$ cat src/rtl/qspi_shift_engine.sv
// Serial PHY for a QSPI flash: shifts one command/address/data segment at a time
// in SPI mode 0, keeping CS_n asserted across segments until one is flagged last.
module qspi_shift_engine #(
  parameter int CLK_DIV        = 2,
  parameter int CS_IDLE_CYCLES = 4
) (
  input  logic        clk_i,
  input  logic        rst_i,
  input  logic        load_i,
  input  logic [31:0] data_i,
  input  logic [5:0]  num_bits_i,
  input  logic        rx_i,
  input  logic        quad_i,
  input  logic        last_i,
  output logic        ready_o,
  output logic        done_o,
  output logic [31:0] rx_data_o,
  output logic        sck_o,
  output logic        cs_n_o,
  output logic [3:0]  io_o,
  output logic [3:0]  io_oe_o,
  input  logic [3:0]  io_i
);

  typedef enum logic [2:0] {IDLE, SHIFT_LO, SHIFT_HI, CS_HOLD, CS_IDLE} state_e;

  localparam logic [15:0] DIV_LAST  = 16'(CLK_DIV - 1);
  localparam logic [15:0] IDLE_LAST = 16'(CS_IDLE_CYCLES - 1);

  state_e      state_q;
  logic [15:0] tick_q;
  logic [5:0]  sckLeft_q;
  logic [5:0]  nbits_q;
  logic        isRx_q;
  logic        isQuad_q;
  logic        isLast_q;
  logic [31:0] txShift_q;
  logic [31:0] rxShift_q;
  logic        ready_q;
  logic        done_q;
  logic [31:0] rxData_q;
  logic        sck_q;
  logic        csN_q;
  logic [3:0]  io_q;
  logic [3:0]  ioOe_q;

  logic [5:0]  nbits_d;
  logic [5:0]  nibbles_d;
  logic [5:0]  sckCnt_d;
  logic [5:0]  padWidth_d;
  logic [31:0] txAligned_d;
  logic [31:0] txRemain_d;
  logic [3:0]  firstIo_d;
  logic [3:0]  ioOe_d;
  logic [3:0]  nextIo_d;
  logic [31:0] rxShift_d;
  logic [31:0] rxMask_d;

  // Segment preparation: the TX word is masked to its bit count and left-justified to
  // the padded width so the first bit/nibble always sits at the top of the shifter.
  always_comb begin
    nbits_d     = (num_bits_i > 6'd32) ? 6'd32 : num_bits_i;
    nibbles_d   = (nbits_d + 6'd3) >> 2;
    sckCnt_d    = quad_i ? nibbles_d : nbits_d;
    padWidth_d  = quad_i ? (nibbles_d << 2) : nbits_d;
    txAligned_d = (data_i & ~(32'hFFFF_FFFF << nbits_d)) << (6'd32 - padWidth_d);
    firstIo_d   = 4'b0000;
    txRemain_d  = 32'h0;
    if (!rx_i) begin
      firstIo_d  = quad_i ? txAligned_d[31:28] : {3'b000, txAligned_d[31]};
      txRemain_d = quad_i ? (txAligned_d << 4) : (txAligned_d << 1);
    end
    if (rx_i) ioOe_d = quad_i ? 4'b0000 : 4'b0001;
    else      ioOe_d = quad_i ? 4'b1111 : 4'b0001;
    nextIo_d  = isQuad_q ? txShift_q[31:28] : {3'b000, txShift_q[31]};
    rxShift_d = isQuad_q ? {rxShift_q[27:0], io_i} : {rxShift_q[30:0], io_i[1]};
    rxMask_d  = ~(32'hFFFF_FFFF << nbits_q);
  end

  // Main sequencer; every pin-facing output is a register so SCK/CS_n/IO are glitch-free.
  always_ff @(posedge clk_i) begin
    if (rst_i) begin
      state_q   <= IDLE;
      tick_q    <= 16'd0;
      sckLeft_q <= 6'd0;
      nbits_q   <= 6'd0;
      isRx_q    <= 1'b0;
      isQuad_q  <= 1'b0;
      isLast_q  <= 1'b0;
      txShift_q <= 32'h0;
      rxShift_q <= 32'h0;
      ready_q   <= 1'b1;
      done_q    <= 1'b0;
      rxData_q  <= 32'h0;
      sck_q     <= 1'b0;
      csN_q     <= 1'b1;
      io_q      <= 4'b0000;
      ioOe_q    <= 4'b0000;
    end else begin
      done_q <= 1'b0;
      case (state_q)
        IDLE: begin
          if (load_i) begin
            nbits_q   <= nbits_d;
            isRx_q    <= rx_i;
            isQuad_q  <= quad_i;
            isLast_q  <= last_i;
            rxShift_q <= 32'h0;
            tick_q    <= 16'd0;
            if (sckCnt_d == 6'd0) begin
              // Empty segment completes at once and never touches SCK or CS_n.
              done_q <= 1'b1;
              if (rx_i) rxData_q <= 32'h0;
              if (last_i) begin
                ready_q <= 1'b0;
                state_q <= CS_HOLD;
              end
            end else begin
              ready_q   <= 1'b0;
              csN_q     <= 1'b0;
              io_q      <= firstIo_d;
              ioOe_q    <= ioOe_d;
              txShift_q <= txRemain_d;
              sckLeft_q <= sckCnt_d;
              state_q   <= SHIFT_LO;
            end
          end
        end
        SHIFT_LO: begin
          if (tick_q == DIV_LAST) begin
            tick_q    <= 16'd0;
            sck_q     <= 1'b1;
            rxShift_q <= rxShift_d;
            state_q   <= SHIFT_HI;
          end else begin
            tick_q <= tick_q + 16'd1;
          end
        end
        SHIFT_HI: begin
          if (tick_q == DIV_LAST) begin
            tick_q <= 16'd0;
            sck_q  <= 1'b0;
            if (sckLeft_q == 6'd1) begin
              done_q <= 1'b1;
              if (isRx_q) rxData_q <= rxShift_q & rxMask_d;
              if (isLast_q) begin
                state_q <= CS_HOLD;
              end else begin
                ready_q <= 1'b1;
                state_q <= IDLE;
              end
            end else begin
              sckLeft_q <= sckLeft_q - 6'd1;
              io_q      <= nextIo_d;
              txShift_q <= isQuad_q ? (txShift_q << 4) : (txShift_q << 1);
              state_q   <= SHIFT_LO;
            end
          end else begin
            tick_q <= tick_q + 16'd1;
          end
        end
        CS_HOLD: begin
          if (tick_q == DIV_LAST) begin
            tick_q  <= 16'd0;
            csN_q   <= 1'b1;
            io_q    <= 4'b0000;
            ioOe_q  <= 4'b0000;
            state_q <= CS_IDLE;
          end else begin
            tick_q <= tick_q + 16'd1;
          end
        end
        CS_IDLE: begin
          if (tick_q == IDLE_LAST) begin
            tick_q  <= 16'd0;
            ready_q <= 1'b1;
            state_q <= IDLE;
          end else begin
            tick_q <= tick_q + 16'd1;
          end
        end
        default: state_q <= IDLE;
      endcase
    end
  end

  assign ready_o   = ready_q;
  assign done_o    = done_q;
  assign rx_data_o = rxData_q;
  assign sck_o     = sck_q;
  assign cs_n_o    = csN_q;
  assign io_o      = io_q;
  assign io_oe_o   = ioOe_q;

endmodule

$ cat config.mk
export PLATFORM = asap7
export DESIGN_NAME = qspi_shift_engine
export DESIGN_NICKNAME = d
export VERILOG_FILES = /design/src/rtl/qspi_shift_engine.sv
export SDC_FILE = /design/constraint.sdc
export NUM_CORES = 1
export LEC_CHECK = 0
export BUFFER_PORTS_ARGS = -buffer_cell BUFx4_ASAP7_75t_R
export CORE_MARGIN = 1
export CORE_UTILIZATION = 57
export CORNER = WC
export CTS_BUF_LIST = BUFx8_ASAP7_75t_R
export CTS_CLUSTER_SIZE = 12
export DETAILED_ROUTE_END_ITERATION = 12
export PLACE_DENSITY = 0.82
export SYNTH_ARGS = -nofsm -noshare
export SYNTH_HDL_FRONTEND = slang
export SYNTH_SLANG_ARGS = --single-unit
$ cat constraint.sdc
# times in ps, capacitances in fF
create_clock -name clk_i -period 620 [get_ports clk_i]
set_clock_uncertainty 15 [all_clocks]
set_input_delay 124 -clock clk_i [delete_from_list [all_inputs] [get_ports clk_i]]
set_output_delay 124 -clock clk_i [all_outputs]
set_load 2 [all_outputs]
# == After elaboration in Yosys (flattened, before gate mapping) ==
# Index checks and enable logic that the tools add are counted.
# classes
add_sub_neg,4
magnitude_cmp,1
n_eq_ne,20
shifts,3
mux,75
bitwise_logic,4
n_reduce_logical,20
# op_table
op,count
32-bit 2-to-1 mux,16
32-bit one-hot mux with 2 select lines,3
32-bit AND,2
32-bit NOT,2
"32-bit by 6-bit << shifter with 32-bit output, first input constant",2
16-bit 2-to-1 mux,3
4-bit 2-to-1 mux,12
16-bit one-hot mux with 3 select lines,1
6-bit 2-to-1 mux,7
32-bit by 6-bit << shifter with 32-bit output,1
3-bit 2-to-1 mux,8
"2-bit != test, second input constant",12
"16-bit by 1-bit adder with 16-bit output, second input constant",1
"16-bit by 1-bit equality test with 1-bit output, second input constant",1
"16-bit by 2-bit equality test with 1-bit output, second input constant",1
1-bit 2-to-1 mux,16
3-bit one-hot mux with 5 select lines,1
7-bit AND reduction,2
4-bit one-hot mux with 3 select lines,1
6-bit one-hot mux with 2 select lines,1
6-bit AND reduction,2
3-bit nonzero test,3
4-bit one-hot mux with 2 select lines,1
2-bit nonzero test,4
other kinds (19),24
# totals
ff_bits,142
output_inout_bits,44
elab_cells,143

# == Longest topological paths before layout ==
# Gate-level depths: netlist of the first run.
# depth
word_depth,11
depth_mapped,12

# == Worst setup path before layout of the first run ==
# OpenSTA, ideal clock, no wires.
# synth_timing
kind,input -> register
start,in num_bits_i[5]
end,reg txShift_q[19]
setup_ps,27.6
arrival_ps,619.9
required_ps,577.4
setup_slack_ps,-42.4
path_stages,12
path_buffers,4
path_cell_list,BUFx2 -> INVx1 -> AND3x1 -> BUFx2 -> BUFx2 -> AOI211x1 -> OR3x1 -> AND2x2 -> AO21x1 -> OAI22x1 -> OA211x2 -> BUFx2
# synth_between
elab_chain_cells,11
# synth_rtl
element,line,text
start: declaration,11,"input logic [5:0] num_bits_i,"
6-bit > comparator,62,nbits_d = (num_bits_i > 6'd32) ? 6'd32 : num_bits_i;
6-bit 2-to-1 mux (*),62,
6-bit by 2-bit adder with 6-bit output or 32-bit by 6-bit << shifter with 32-bit output (tied branches),"63, 66",
6-bit 2-to-1 mux or 32-bit NOT (tied branches),"65, 66",
6-bit subtractor or 32-bit AND (tied branches),66,txAligned_d = (data_i & ~(32'hFFFF_FFFF << nbits_d)) << (6'd32 - padWidth_d);
32-bit by 6-bit << shifter with 32-bit output,66,
32-bit 2-to-1 mux,71,txRemain_d = quad_i ? (txAligned_d << 4) : (txAligned_d << 1);
32-bit 2-to-1 mux,69,if (!rx_i) begin
32-bit 2-to-1 mux,110,if (sckCnt_d == 6'd0) begin
32-bit 2-to-1 mux,103,if (load_i) begin
32-bit one-hot mux with 2 select lines,101,case (state_q)
end signal: assignment,123,txShift_q <= txRemain_d;
end signal: assignment,155,txShift_q <= isQuad_q ? (txShift_q << 4) : (txShift_q << 1);
end: declaration,37,logic [31:0] txShift_q;
# Mark *: on every way between the ends. The rest lies on a longest branch, timed or not. The select of a mux whose other input is x is not followed.
# A chain may end at the register's enable or synchronous reset.

# == Worst setup path after layout of the first run ==
# layout_timing
start,reg state_q[0]
end,"reg rxData_q[13], in the netlist rx_data_o[13]"
# layout_between
elab_chain_cells,3
# layout_rtl
element,line,text
start: declaration,30,state_e state_q;
start signal: assignment,83,state_q <= IDLE;
start signal: assignment,116,state_q <= CS_HOLD;
start signal: assignment,125,state_q <= SHIFT_LO;
3-bit by 2-bit equality test with 1-bit output or 3-bit zero test (tied branches),101,
2-bit != test (no line) or 2-bit nonzero test (tied branches),--,
7-bit AND reduction (no line),--,
end signal: assignment,145,if (isRx_q) rxData_q <= rxShift_q & rxMask_d;
end: declaration,41,logic [31:0] rxData_q;
# Parallel ways exist; a longest one is shown, timed or not.

==> results of run 1 <==
-- power breakdown --
part / total [mW] / switching, mW / internal [mW]
Clock: 0.187 / 0.0969 / 0.0897
Combinational: 0.575 / 0.295 / 0.278
Sequential: 0.333 / 0.0431 / 0.289
-- synth_stat cells, drive strengths merged (3+ instances only) --
| cell | count |
|---|---|
| AO211 | 14 |
| XNOR2 | 5 |
| DFFHQN | 139 |
| NAND2 | 77 |
| XOR2 | 3 |
| OA221 | 8 |
| AOI211 | 20 |
| INV | 80 |
| AOI21 | 17 |
| AO32 | 23 |
| NAND3 | 5 |
| OR3 | 69 |
| OR2 | 35 |
| NOR3 | 4 |
| AOI221 | 15 |
| AND3 | 64 |
| OA22 | 13 |
| OR4 | 23 |
| AO22 | 7 |
| AND4 | 18 |
| OAI22 | 20 |
| OA21 | 114 |
| AO31 | 5 |
| AOI22 | 7 |
| AO21 | 91 |
| BUF | 148 |
| NOR2 | 75 |
| AND2 | 73 |
| OA211 | 79 |
| AO221 | 24 |
| OAI21 | 19 |
| OA31 | 9 |
-- worst max-delay path by stage --
stage | startpoint | end | slack, ps | depth (start not counted)
after floorplan | state_q[1] | tick_q[15] | -26 | 10
after global placement | num_bits_i[5] | txShift_q[28] | -23 | 11
after detailed placement | num_bits_i[2] | io_o[1] | -26 | 11
after CTS | state_q[0] | rx_data_o[13] | 32 | 9
after global routing | tick_q[10] | tick_q[15] | 16 | 9
final | state_q[0] | rx_data_o[13] | 23 | 9
-- registers in the layout (all words and copies together) (netlist names) --
| signal | flops |
|---|---|
| rxShift_q | 32 |
| rx_data_o | 32 |
| txShift_q | 31 |
| tick_q | 16 |
| nbits_q | 6 |
| sckLeft_q | 6 |
| io_o | 4 |
| state_q | 3 |
| io_oe_o | 2 |
| cs_n_o | 1 |
| done_o | 1 |
| isLast_q | 1 |
| isQuad_q | 1 |
| isRx_q | 1 |
| ready_o | 1 |
| sck_o | 1 |
-- cell type report --
cell class,count,share of cell area
multi-input combinational,944,0.565
sequential,139,0.221
timing repair buffer,289,0.143
inverter,80,0.0194
tap,122,0.0194
clock buffer,18,0.0172
clock inverter,14,0.0150
-- cells by family (layout without fill, tap and decap cells) --
logic type	count (synthesis)	count (layout)
AO/OA/AOI/OAI	489	489
XOR/XNOR	8	8
buffers and inverters	228	401
flip-flops	139	139
AND/OR/NAND/NOR	447	447
-- worst register-to-register path, stage delays in order, from the launching register on --
cell and delay [ps]:
DFFHQNx1 94, BUFx2 62, INVx1 28, OR3x1 79, BUFx6f 54, AO21x1 65, AO21x1 65, OR4x1 67
OA21x2 31, NOR2x1 15
-- per-layer routing --
| metal | global-route usage | share of wire | vias to the layer above |
|---|---|---|---|
| M1 | - | - | 5087 |
| M2 | 0.321 | 0.35 | 7127 |
| M3 | 0.274 | 0.49 | 1220 |
| M4 | 0.0304 | 0.14 | 102 |
| M5 | 0.0217 | 0.017 | 2 |
| M6 | 0 | 0 | 2 |
| M7 | 0 | 0.00026 | - |
-- through the flow --
stage	instance area (µm²)	cells	utilization
after global placement	177	1574	0.647
after global routing	183	1606	0.669
final	183	1606	0.669
after detailed placement	177	1574	0.647
after floorplan	160	1311	-
after CTS	183	1606	0.669
==> impl_results.html, run 1 <==
<table>
<tr><th>Metric</th><th>Value</th></tr>
<tr><th colspan="2">Synth</th></tr>
<tr><td>Flops &amp; latches, synth</td><td>139</td></tr>
<tr><td>Top post-synthesis cells by area</td><td>DFFHQNx1 (26%), OA21x2 (7.3%), BUFx2 (6.3%), OA211x2 (5.8%), AO21x1 (5.0%)</td></tr>
<tr><td>Syn Nets</td><td>1359</td></tr>
<tr><td>Most used flip-flop cell after synthesis</td><td>DFFHQNx1</td></tr>
<tr><td>Syn avg cell area</td><td>0.121 µm²</td></tr>
<tr><td>Largest family of logic cells by synthesized area</td><td>compound AO/OA/AOI/OAI gates</td></tr>
<tr><td>Total of warnings raised by yosys</td><td>1</td></tr>
<tr><td>Sequential fraction of the synthesis area</td><td>0.256</td></tr>
<tr><td>Fraction of the mapped netlist area in adder cells</td><td>0</td></tr>
<tr><td>Unique cell type count in the Yosys netlist</td><td>39</td></tr>
<tr><td>Fraction of synthesis flops using an asynchronous set or reset pin</td><td>0</td></tr>
<tr><td>Number of cells produced by synthesis</td><td>1311</td></tr>
<tr><td>Complex-gate fraction of the synthesized area</td><td>0.388</td></tr>
<tr><td>Post-synthesis xor/xnor area fraction</td><td>0.00810</td></tr>
<tr><td>Largest area contributor in the synthesized netlist</td><td>DFFHQNx1</td></tr>
<tr><td>Post-synthesis share of cell area spent on and, or, nand and nor gates</td><td>0.256</td></tr>
<tr><td>Post-Syn Area</td><td>158 µm²</td></tr>
<tr><td>Fraction of post-synthesis cell area in the top cell type by area</td><td>0.256</td></tr>
<tr><th colspan="2">STA</th></tr>
<tr><td>Worst Tran Pin Value</td><td>241 ps</td></tr>
<tr><td>Relative slew margins</td><td>0.246</td></tr>
<tr><td>Min Clock Period, post-route</td><td>597 ps</td></tr>
<tr><td>Unrepaired setup endpoints after global routing</td><td>no</td></tr>
<tr><td>Worst hold slack after final layout</td><td>71.8 ps</td></tr>
<tr><td>Timing-limited maximum frequency</td><td>1670 MHz</td></tr>
<tr><td>Post-layout worst setup margin</td><td>22.8 ps</td></tr>
<tr><td>Period Utilization, post-route</td><td>0.963</td></tr>
<tr><td>Setup violations, final</td><td>0</td></tr>
<tr><td>Max-slew violation count</td><td>0</td></tr>
<tr><td>Total Neg Setup Slack</td><td>0 ps</td></tr>
<tr><td>Number of hold violations in the final report</td><td>0</td></tr>
<tr><th colspan="2">Drt</th></tr>
<tr><td>Number of iterations in the first detailed-routing pass</td><td>4</td></tr>
<tr><td>M4 layer wire length in the routed design</td><td>533 µm</td></tr>
<tr><td>DRC Markers</td><td>0</td></tr>
<tr><td>Detailed-route wire length</td><td>3860 µm</td></tr>
<tr><td>Routed WL per cell</td><td>2.41 µm</td></tr>
<tr><td>Routed Antenna Nets</td><td>0</td></tr>
<tr><td>Number of DRC markers in iteration 0</td><td>489</td></tr>
<tr><td>Per-cell via count in the routed design</td><td>8.43</td></tr>
<tr><td>M2 Wirelength</td><td>1360 µm</td></tr>
<tr><td>Vias post-DR</td><td>13.5k</td></tr>
<tr><td>M3 wirelength from detailed routing</td><td>1900 µm</td></tr>
<tr><th colspan="2">Floorplan</th></tr>
<tr><td>Starting utilization of the core area</td><td>0.578</td></tr>
<tr><td>Horiz. Die Dim</td><td>18.7 µm</td></tr>
<tr><td>Vertical extent of the die</td><td>18.7 µm</td></tr>
<tr><td>Row count</td><td>61</td></tr>
<tr><td>Core Region</td><td>274 µm²</td></tr>
<tr><td>Die area</td><td>348 µm²</td></tr>
<tr><td>Top Ports</td><td>92</td></tr>
<tr><th colspan="2">Cells and area</th></tr>
<tr><td>Most common cell after layout, fill and taps aside</td><td>BUFx2</td></tr>
<tr><td>Area growth from synthesis to layout</td><td>15.7%</td></tr>
<tr><td>Fraction of final layout cells sized beyond drive strength 1</td><td>0.464</td></tr>
<tr><td>Most frequent cells in the layout</td><td>BUFx2 (140), DFFHQNx1 (139), OA21x2 (114)</td></tr>
<tr><td>Register area</td><td>40.5 µm²</td></tr>
<tr><td>Fill cell count</td><td>1419</td></tr>
<tr><td>Final Net Count</td><td>1519</td></tr>
<tr><td>Multi-input gate area in the final layout</td><td>103 µm²</td></tr>
<tr><td>Antenna diode instance count</td><td>0</td></tr>
<tr><th colspan="2">GRT</th></tr>
<tr><td>Via count of the first global-routing pass</td><td>12.1k</td></tr>
<tr><td>Wire length of the first global-routing pass</td><td>6100 µm</td></tr>
<tr><td>Global-route usage over all layers</td><td>0.133</td></tr>
<tr><td>Total grt overflow</td><td>0</td></tr>
<tr><td>Largest net degree at the start of global routing</td><td>43</td></tr>
<tr><th colspan="2">Worst setup path</th></tr>
<tr><td>Worst-path cell with the longest stage delay</td><td>DFFHQNx1</td></tr>
<tr><td>Highest net fanout along the worst path</td><td>16</td></tr>
<tr><td>Worst reg-to-reg path cell count</td><td>9</td></tr>
<tr><td>Capturing point of the worst reg2reg path</td><td>rx_data_o[13]</td></tr>
<tr><td>Critical Path, Cell by Cell</td><td>BUFx2 &gt; INVx1 &gt; OR3x1 &gt; BUFx6f &gt; AO21x1 &gt; AO21x1 &gt; OR4x1 &gt; OA21x2 &gt; NOR2x1</td></tr>
<tr><td>Kind of cell adding the most delay to the critical path</td><td>simple AND/OR/NAND/NOR gates</td></tr>
<tr><td>Arrival time worst endpoint</td><td>651 ps</td></tr>
<tr><td>Critical Path End Type</td><td>flip-flop</td></tr>
<tr><td>Critical Path RT</td><td>674 ps</td></tr>
<tr><td>Reg2reg setup slack</td><td>23 ps</td></tr>
<tr><td>Number of buffers and inverters on the critical path</td><td>3</td></tr>
<tr><td>Cell mode on critical path</td><td>AO21x1</td></tr>
<tr><td>Kind of start point of the critical path</td><td>flip-flop</td></tr>
<tr><td>Critical setup path kind</td><td>reg -&gt; reg</td></tr>
<tr><td>Delay of the slowest cell on the worst path</td><td>94 ps</td></tr>
<tr><td>Reg2reg start</td><td>state_q[0]</td></tr>
<tr><th colspan="2">Placement</th></tr>
<tr><td>GPL Wtd Cong</td><td>0.621</td></tr>
<tr><td>Placed wire-length estimate</td><td>2940 µm</td></tr>
<tr><td>I/O Buffers</td><td>91</td></tr>
<tr><td>Post-Place Setup Slack</td><td>-26.3 ps</td></tr>
<tr><th colspan="2">Power and ir drop</th></tr>
<tr><td>Static leakage power</td><td>2340 nW</td></tr>
<tr><td>Power Dens Cells</td><td>5970 mW/mm²</td></tr>
<tr><td>Maximum resistive drop on vdd</td><td>0.00357 V</td></tr>
<tr><td>Power, Total</td><td>1.09 mW</td></tr>
<tr><th colspan="2">Worst hold path</th></tr>
<tr><td>Worst hold stages</td><td>1</td></tr>
<tr><td>Hold WC Path Type</td><td>reg -&gt; reg</td></tr>
<tr><td>HP Start</td><td>rx_data_o[8]</td></tr>
<tr><td>Worst hold path endpoint</td><td>rx_data_o[8]</td></tr>
<tr><th colspan="2">Clocking</th></tr>
<tr><td>CTS root buf</td><td>BUFx8</td></tr>
<tr><td>Post-CTS sizing</td><td>0</td></tr>
<tr><td>Clock latency at the later pin of the worst-skew pair</td><td>94 ps</td></tr>
<tr><td>Clock transition at path regs</td><td>28 ps</td></tr>
<tr><td>CTS HTree Levels</td><td>4</td></tr>
<tr><td>TritonCTS buffer count</td><td>17</td></tr>
<tr><td>CTS tree</td><td>built</td></tr>
<tr><td>Cts hold-fix bufs</td><td>0</td></tr>
<tr><td>Post-CTS repair timing setup buffer count</td><td>0</td></tr>
<tr><td>Clock sink total</td><td>139</td></tr>
<tr><td>Deepest clock path buffer count</td><td>2</td></tr>
<tr><th colspan="2">Status</th></tr>
<tr><td>Result of the run</td><td>finished clean</td></tr>
<tr><th colspan="2">Run</th></tr>
<tr><td>MaxCap Viol Count</td><td>0</td></tr>
</table>
Note: power is estimated with default switching activity, not from simulation.
==> run 2, diff against run 1 <==
--- a/config.mk
+++ b/config.mk
@@ -6,6 +6,7 @@
 export NUM_CORES = 1
 export LEC_CHECK = 0
 export BUFFER_PORTS_ARGS = -buffer_cell BUFx4_ASAP7_75t_R
+export CORE_ASPECT_RATIO = 1.4
 export CORE_MARGIN = 1
 export CORE_UTILIZATION = 57
 export CORNER = WC
==> impl_results.html, run 2 (synthesized netlist as in run 1, its figures left out) <==
<table>
<tr><th>Metric</th><th>Value</th></tr>
<tr><th colspan="2">Clocking</th></tr>
<tr><td>Deepest clock path buffer count</td><td>2 (unchanged)</td></tr>
<tr><td>CTS root buf</td><td>BUFx8</td></tr>
<tr><td>Post-CTS repair timing setup buffer count</td><td>0 (unchanged)</td></tr>
<tr><td>CTS tree</td><td>built</td></tr>
<tr><td>TritonCTS buffer count</td><td>17 (unchanged)</td></tr>
<tr><td>Cts hold-fix bufs</td><td>0 (unchanged)</td></tr>
<tr><td>Post-CTS sizing</td><td>0 (unchanged)</td></tr>
<tr><td>CTS HTree Levels</td><td>4 (unchanged)</td></tr>
<tr><td>Clock sink total</td><td>139 (unchanged)</td></tr>
<tr><td>Clock latency at the later pin of the worst-skew pair</td><td>92 ps (about the same)</td></tr>
<tr><td>Clock transition at path regs</td><td>24 ps (-4 ps)</td></tr>
<tr><th colspan="2">Drt</th></tr>
<tr><td>Routed WL per cell</td><td>2.37 µm (-1.5%)</td></tr>
<tr><td>Detailed-route wire length</td><td>3880 µm (+0.44%)</td></tr>
<tr><td>Number of DRC markers in iteration 0</td><td>325 (-34%)</td></tr>
<tr><td>Routed Antenna Nets</td><td>0 (unchanged)</td></tr>
<tr><td>M3 wirelength from detailed routing</td><td>2190 µm (+15%)</td></tr>
<tr><td>Per-cell via count in the routed design</td><td>8.07 (-4.3%)</td></tr>
<tr><td>M2 Wirelength</td><td>1220 µm (-10%)</td></tr>
<tr><td>Number of iterations in the first detailed-routing pass</td><td>5 (+1)</td></tr>
<tr><td>M4 layer wire length in the routed design</td><td>341 µm (-36%)</td></tr>
<tr><td>Vias post-DR</td><td>13.2k (-2.4%)</td></tr>
<tr><td>DRC Markers</td><td>0 (unchanged)</td></tr>
<tr><th colspan="2">Worst setup path</th></tr>
<tr><td>Critical Path RT</td><td>670 ps (-4 ps)</td></tr>
<tr><td>Critical Path End Type</td><td>flip-flop</td></tr>
<tr><td>Kind of start point of the critical path</td><td>flip-flop</td></tr>
<tr><td>Critical setup path kind</td><td>reg -&gt; reg</td></tr>
<tr><td>Arrival time worst endpoint</td><td>648 ps (-4 ps)</td></tr>
<tr><td>Highest net fanout along the worst path</td><td>30 (+14)</td></tr>
<tr><th colspan="2">STA</th></tr>
<tr><td>Worst Tran Pin Value</td><td>210 ps (-31.0 ps)</td></tr>
<tr><td>Min Clock Period, post-route</td><td>597 ps (+0.260 ps)</td></tr>
<tr><td>Total Neg Setup Slack</td><td>0 ps (unchanged)</td></tr>
<tr><td>Timing-limited maximum frequency</td><td>1670 MHz (about the same)</td></tr>
<tr><td>Setup violations, final</td><td>0 (unchanged)</td></tr>
<tr><td>Unrepaired setup endpoints after global routing</td><td>no</td></tr>
<tr><td>Number of hold violations in the final report</td><td>0 (unchanged)</td></tr>
<tr><td>Max-slew violation count</td><td>0 (unchanged)</td></tr>
<tr><td>Worst hold slack after final layout</td><td>73.4 ps (+1.59 ps)</td></tr>
<tr><td>Period Utilization, post-route</td><td>0.964 (about the same)</td></tr>
<tr><td>Relative slew margins</td><td>0.343 (+0.0970)</td></tr>
<tr><th colspan="2">Power and ir drop</th></tr>
<tr><td>Static leakage power</td><td>2360 nW (+0.96%)</td></tr>
<tr><td>Power Dens Cells</td><td>5930 mW/mm² (-0.68%)</td></tr>
<tr><td>Power, Total</td><td>1.09 mW (-0.44%)</td></tr>
<tr><td>Maximum resistive drop on vdd</td><td>0.00249 V (-30%)</td></tr>
<tr><th colspan="2">Status</th></tr>
<tr><td>Result of the run</td><td>finished clean</td></tr>
<tr><th colspan="2">Floorplan</th></tr>
<tr><td>Horiz. Die Dim</td><td>16.1 µm (-14%)</td></tr>
<tr><td>Row count</td><td>72 (+18%)</td></tr>
<tr><td>Vertical extent of the die</td><td>21.7 µm (+16%)</td></tr>
<tr><td>Top Ports</td><td>92 (unchanged)</td></tr>
<tr><td>Starting utilization of the core area</td><td>0.580 (+0.00210)</td></tr>
<tr><td>Die area</td><td>349 µm² (+0.27%)</td></tr>
<tr><td>Core Region</td><td>273 µm² (-0.36%)</td></tr>
<tr><th colspan="2">Cells and area</th></tr>
<tr><td>Antenna diode instance count</td><td>0 (unchanged)</td></tr>
<tr><td>Area growth from synthesis to layout</td><td>16.0%</td></tr>
<tr><td>Final Net Count</td><td>1529 (+0.66%)</td></tr>
<tr><td>Most frequent cells in the layout</td><td>DFFHQNx1 (138), BUFx2 (138), OA21x2 (114)</td></tr>
<tr><td>Fraction of final layout cells sized beyond drive strength 1</td><td>0.467 (+0.00359)</td></tr>
<tr><th colspan="2">Placement</th></tr>
<tr><td>Placed wire-length estimate</td><td>3090 µm (+5.2%)</td></tr>
<tr><td>I/O Buffers</td><td>91 (unchanged)</td></tr>
<tr><td>GPL Wtd Cong</td><td>0.622 (+0.24%)</td></tr>
<tr><th colspan="2">GRT</th></tr>
<tr><td>Via count of the first global-routing pass</td><td>12.3k (+1.1%)</td></tr>
<tr><td>Wire length of the first global-routing pass</td><td>6120 µm (+0.33%)</td></tr>
<tr><td>Total grt overflow</td><td>0 (unchanged)</td></tr>
<tr><td>Largest net degree at the start of global routing</td><td>63 (+47%)</td></tr>
<tr><td>Global-route usage over all layers</td><td>0.132 (-0.00122)</td></tr>
<tr><th colspan="2">Worst hold path</th></tr>
<tr><td>Hold WC Path Type</td><td>reg -&gt; reg</td></tr>
<tr><th colspan="2">Run</th></tr>
<tr><td>MaxCap Viol Count</td><td>0 (unchanged)</td></tr>
</table>
==> run 2: final timing paths <==
check,start,to,cells after the start,slack (ps)
hold reg to reg,rx_data_o[9],rx_data_o[9],1,73
setup reg to reg,tick_q[13],rxShift_q[10],8,23
setup / recovery,tick_q[13],rxShift_q[10],8,23
hold / removal,rx_data_o[9],rx_data_o[9],1,73
==> run 2: final cells by class <==
type / count / area, µm²
repair buffers: 299 / 27.3
flip-flops and latches: 139 / 40.5
fillers: 1397 / 89.3
clock inverters: 11 / 0.831
multi-input cells: 944 / 103
inverters: 80 / 3.56
clock buffers: 21 / 3.67
well taps: 144 / 4.20
==> run 2: worst max-delay path, cell delays in order, from the launching register on <==
cell and delay (ps):
DFFHQNx1 96, AND4x1 54, AND4x1 57, AND3x1 78, INVx1 51, OA21x2 97
OR3x1 65, OA21x2 31, NOR2x1 15
==> run 2: where the power goes <==
part | total, mW | switching [mW] | internal (mW)
Sequential | 0.335 | 0.0450 | 0.290
Clock | 0.176 | 0.0812 | 0.0949
Combinational | 0.578 | 0.294 | 0.283
Total | 1.09 | 0.420 | 0.667
==> run 2: layer usage <==
metal | global-route usage | vias to the layer above | share of wire
M7 | 0 | - | 0
M1 | - | 5107 | -
M3 | 0.309 | 897 | 0.56
M4 | 0.0234 | 107 | 0.088
M5 | 0.0380 | 0 | 0.033
M2 | 0.262 | 7103 | 0.32
M6 | 0 | 0 | 0
==> run 2: per-stage QoR <==
stage	instances	worst slack, ps	area [µm²]	utilization
2_1_floorplan	1311	-26.1	160	-
3_3_place_gp	1606	-24.9	179	0.656
3_5_place_dp	1606	-28.7	179	0.656
4_1_cts	1638	32.5	184	0.673
5_1_grt	1638	14.7	184	0.673
6_report	1638	22.6	184	0.673
==> run 3, diff against run 2 <==
--- a/config.mk
+++ b/config.mk
@@ -6,9 +6,11 @@
 export NUM_CORES = 1
 export LEC_CHECK = 0
 export BUFFER_PORTS_ARGS = -buffer_cell BUFx4_ASAP7_75t_R
+export CELL_PAD_IN_SITES_DETAIL_PLACEMENT = 1
+export CELL_PAD_IN_SITES_GLOBAL_PLACEMENT = 2
 export CORE_ASPECT_RATIO = 1.4
 export CORE_MARGIN = 1
-export CORE_UTILIZATION = 57
+export CORE_UTILIZATION = 37
 export CORNER = WC
 export CTS_BUF_LIST = BUFx8_ASAP7_75t_R
 export CTS_CLUSTER_SIZE = 12
--- a/constraint.sdc
+++ b/constraint.sdc
@@ -3,4 +3,4 @@
 set_clock_uncertainty 15 [all_clocks]
 set_input_delay 124 -clock clk_i [delete_from_list [all_inputs] [get_ports clk_i]]
 set_output_delay 124 -clock clk_i [all_outputs]
-set_load 2 [all_outputs]
+set_load 1 [all_outputs]
==> impl_results.html, run 3 (synthesized netlist as in run 1, its figures left out) <==
<table>
<tr><th>Metric</th><th>Value</th></tr>
<tr><th colspan="2">Drt</th></tr>
<tr><td>M3 wirelength from detailed routing</td><td>2410 µm (+10%)</td></tr>
<tr><td>M2 Wirelength</td><td>1590 µm (+30%)</td></tr>
<tr><td>M4 layer wire length in the routed design</td><td>258 µm (-24%)</td></tr>
<tr><td>Number of iterations in the first detailed-routing pass</td><td>4 (-1)</td></tr>
<tr><td>Routed Antenna Nets</td><td>0 (unchanged)</td></tr>
<tr><td>DRC Markers</td><td>0 (unchanged)</td></tr>
<tr><td>Per-cell via count in the routed design</td><td>7.86 (-2.6%)</td></tr>
<tr><td>Uppermost routed layer</td><td>M5</td></tr>
<tr><td>Routed WL per cell</td><td>2.60 µm (+9.7%)</td></tr>
<tr><td>Detailed-route wire length</td><td>4340 µm (+12%)</td></tr>
<tr><td>Number of DRC markers in iteration 0</td><td>274 (-16%)</td></tr>
<tr><td>Vias post-DR</td><td>13.1k (-0.55%)</td></tr>
<tr><th colspan="2">Clocking</th></tr>
<tr><td>Clock transition at path regs</td><td>31 ps (+7 ps)</td></tr>
<tr><td>CTS HTree Levels</td><td>4 (unchanged)</td></tr>
<tr><td>CTS tree</td><td>built</td></tr>
<tr><td>Post-CTS sizing</td><td>0 (unchanged)</td></tr>
<tr><td>Clock sink total</td><td>139 (unchanged)</td></tr>
<tr><td>TritonCTS buffer count</td><td>17 (unchanged)</td></tr>
<tr><td>Cts hold-fix bufs</td><td>0 (unchanged)</td></tr>
<tr><td>CTS root buf</td><td>BUFx8</td></tr>
<tr><td>Clock latency at the later pin of the worst-skew pair</td><td>97 ps (+4 ps)</td></tr>
<tr><td>Deepest clock path buffer count</td><td>2 (unchanged)</td></tr>
<tr><td>Post-CTS repair timing setup buffer count</td><td>0 (unchanged)</td></tr>
<tr><th colspan="2">GRT</th></tr>
<tr><td>Via count of the first global-routing pass</td><td>12.3k (+0.28%)</td></tr>
<tr><td>Total grt overflow</td><td>0 (unchanged)</td></tr>
<tr><td>Largest net degree at the start of global routing</td><td>39 (-38%)</td></tr>
<tr><td>Global-route usage over all layers</td><td>0.0999 (-0.0323)</td></tr>
<tr><td>Wire length of the first global-routing pass</td><td>6620 µm (+8.0%)</td></tr>
<tr><th colspan="2">STA</th></tr>
<tr><td>Relative slew margins</td><td>0.279 (-0.0644)</td></tr>
<tr><td>Post-layout worst setup margin</td><td>26.6 ps (+4.04 ps)</td></tr>
<tr><td>Max-slew violation count</td><td>0 (unchanged)</td></tr>
<tr><td>Worst Tran Pin Value</td><td>231 ps (+20.6 ps)</td></tr>
<tr><td>Unrepaired setup endpoints after global routing</td><td>no</td></tr>
<tr><td>Total Neg Setup Slack</td><td>0 ps (unchanged)</td></tr>
<tr><td>Number of hold violations in the final report</td><td>0 (unchanged)</td></tr>
<tr><td>Setup violations, final</td><td>0 (unchanged)</td></tr>
<tr><td>Min Clock Period, post-route</td><td>593 ps (-4.04 ps)</td></tr>
<tr><td>Worst hold slack after final layout</td><td>53.2 ps (-20.2 ps)</td></tr>
<tr><td>Timing-limited maximum frequency</td><td>1690 MHz (+0.68%)</td></tr>
<tr><td>Period Utilization, post-route</td><td>0.957 (-0.00652)</td></tr>
<tr><th colspan="2">Worst setup path</th></tr>
<tr><td>Reg2reg setup slack</td><td>27 ps (+4 ps)</td></tr>
<tr><td>Worst setup path endpoint</td><td>txShift_q[1]</td></tr>
<tr><td>Arrival time worst endpoint</td><td>652 ps (+4 ps)</td></tr>
<tr><td>Critical Path End Type</td><td>flip-flop</td></tr>
<tr><td>Worst-path cell with the longest stage delay</td><td>DFFHQNx1</td></tr>
<tr><td>Total number of cells along the worst setup path</td><td>9 (+1)</td></tr>
<tr><td>Worst reg-to-reg path cell count</td><td>9 (+1)</td></tr>
<tr><td>Delay of the slowest cell on the worst path</td><td>98 ps (about the same)</td></tr>
<tr><td>Kind of start point of the critical path</td><td>flip-flop</td></tr>
<tr><td>Critical Path RT</td><td>678 ps (+8 ps)</td></tr>
<tr><td>Kind of cell adding the most delay to the critical path</td><td>simple AND/OR/NAND/NOR gates</td></tr>
<tr><td>Critical Path, Cell by Cell</td><td>AND4x1 &gt; AND4x1 &gt; AND3x1 &gt; OA211x2 &gt; AND2x4 &gt; BUFx6f &gt; BUFx2 &gt; AND3x1 &gt; OA21x2</td></tr>
<tr><td>Highest net fanout along the worst path</td><td>11 (-63%)</td></tr>
<tr><td>Reg2reg start</td><td>tick_q[2]</td></tr>
<tr><td>Critical setup path kind</td><td>reg -&gt; reg</td></tr>
<tr><td>Number of buffers and inverters on the critical path</td><td>2 (+1)</td></tr>
<tr><td>Startpoint of the most critical setup path</td><td>tick_q[2]</td></tr>
<tr><td>Capturing point of the worst reg2reg path</td><td>txShift_q[1]</td></tr>
<tr><th colspan="2">Power and ir drop</th></tr>
<tr><td>Power Dens Cells</td><td>5920 mW/mm² (-0.15%)</td></tr>
<tr><td>Maximum resistive drop on vdd</td><td>0.00226 V (-9.2%)</td></tr>
<tr><td>Power, Total</td><td>1.10 mW (+1.2%)</td></tr>
<tr><td>Static leakage power</td><td>2360 nW (about the same)</td></tr>
<tr><th colspan="2">Placement</th></tr>
<tr><td>Placed wire-length estimate</td><td>3420 µm (+11%)</td></tr>
<tr><td>Post-Place Setup Slack</td><td>-36.5 ps (-7.84 ps)</td></tr>
<tr><td>Instance area at placement</td><td>180 µm² (+0.24%)</td></tr>
<tr><td>GPL Wtd Cong</td><td>0.603 (-3.1%)</td></tr>
<tr><td>Number of placed instances, taps included</td><td>1639 (+2.1%)</td></tr>
<tr><td>I/O Buffers</td><td>91 (unchanged)</td></tr>
<tr><th colspan="2">Floorplan</th></tr>
<tr><td>Starting utilization of the core area</td><td>0.374 (-0.207)</td></tr>
<tr><td>Vertical extent of the die</td><td>26.5 µm (+22%)</td></tr>
<tr><td>Die area</td><td>516 µm² (+48%)</td></tr>
<tr><td>Top Ports</td><td>92 (unchanged)</td></tr>
<tr><td>Horiz. Die Dim</td><td>19.5 µm (+21%)</td></tr>
<tr><td>Row count</td><td>90 (+25%)</td></tr>
<tr><td>Core Region</td><td>424 µm² (+55%)</td></tr>
<tr><th colspan="2">Worst hold path</th></tr>
<tr><td>Hold WC Path Type</td><td>in -&gt; reg</td></tr>
<tr><td>HP Start</td><td>rst_i</td></tr>
<tr><th colspan="2">Cells and area</th></tr>
<tr><td>Post-route core utilization</td><td>0.439 (-0.234)</td></tr>
<tr><td>Final Net Count</td><td>1527 (-0.13%)</td></tr>
<tr><td>Most common cell after layout, fill and taps aside</td><td>BUFx2</td></tr>
<tr><td>Area growth from synthesis to layout</td><td>17.5%</td></tr>
<tr><td>Count of placed standard cells in the final layout, fillers left out</td><td>1672 (+2.1%)</td></tr>
<tr><td>Cell area after layout</td><td>186 µm² (+1.3%)</td></tr>
<tr><td>Most frequent cells in the layout</td><td>BUFx2 (139), DFFHQNx1 (138), OA21x2 (115)</td></tr>
<tr><td>Fraction of final layout cells sized beyond drive strength 1</td><td>0.468 (+0.00130)</td></tr>
<tr><td>Antenna diode instance count</td><td>0 (unchanged)</td></tr>
<tr><th colspan="2">Run</th></tr>
<tr><td>MaxCap Viol Count</td><td>0 (unchanged)</td></tr>
<tr><th colspan="2">Status</th></tr>
<tr><td>Result of the run</td><td>finished clean</td></tr>
</table>
[run 3: cell count changes in the layout (fill, tap and decap cells not counted), sizes merged]
cell and change:
INV -5, BUF -6, OA21 +1, CKINVDC +8
[run 3: layout make-up]
type                       count  area, µm²
tap                          180       5.25
timing repair buffer         296       26.7
sequential                   139       40.5
multi-input combinational    945        104
inverter                      80       3.57
clock buffer                  18       3.15
clock inverter                14       3.22
fill                        2777        238
[run 3: worst min-delay path by stage]
stage                    to  cells after the start
6_report       sckLeft_q[4]                      2
5_1_grt        sckLeft_q[0]                      2
4_1_cts        sckLeft_q[4]                      2
3_5_place_dp   rx_data_o[9]                      1
3_3_place_gp   rx_data_o[9]                      1
2_1_floorplan  rx_data_o[8]                      1
[run 3: routing by layer]
| metal | GRT usage | vias to the layer above |
|---|---|---|
| M7 | 0 | - |
| M6 | 0 | 0 |
| M5 | 0.0217 | 0 |
| M4 | 0.0155 | 79 |
| M3 | 0.234 | 585 |
| M2 | 0.206 | 7372 |
| M1 | - | 5105 |
[run 3: power breakdown]
group	total [mW]	leakage [nW]	internal [mW]	switching, mW
clock	0.193	90.9	0.0914	0.101
sequential	0.332	365	0.289	0.0422
combinational	0.578	1900	0.279	0.296
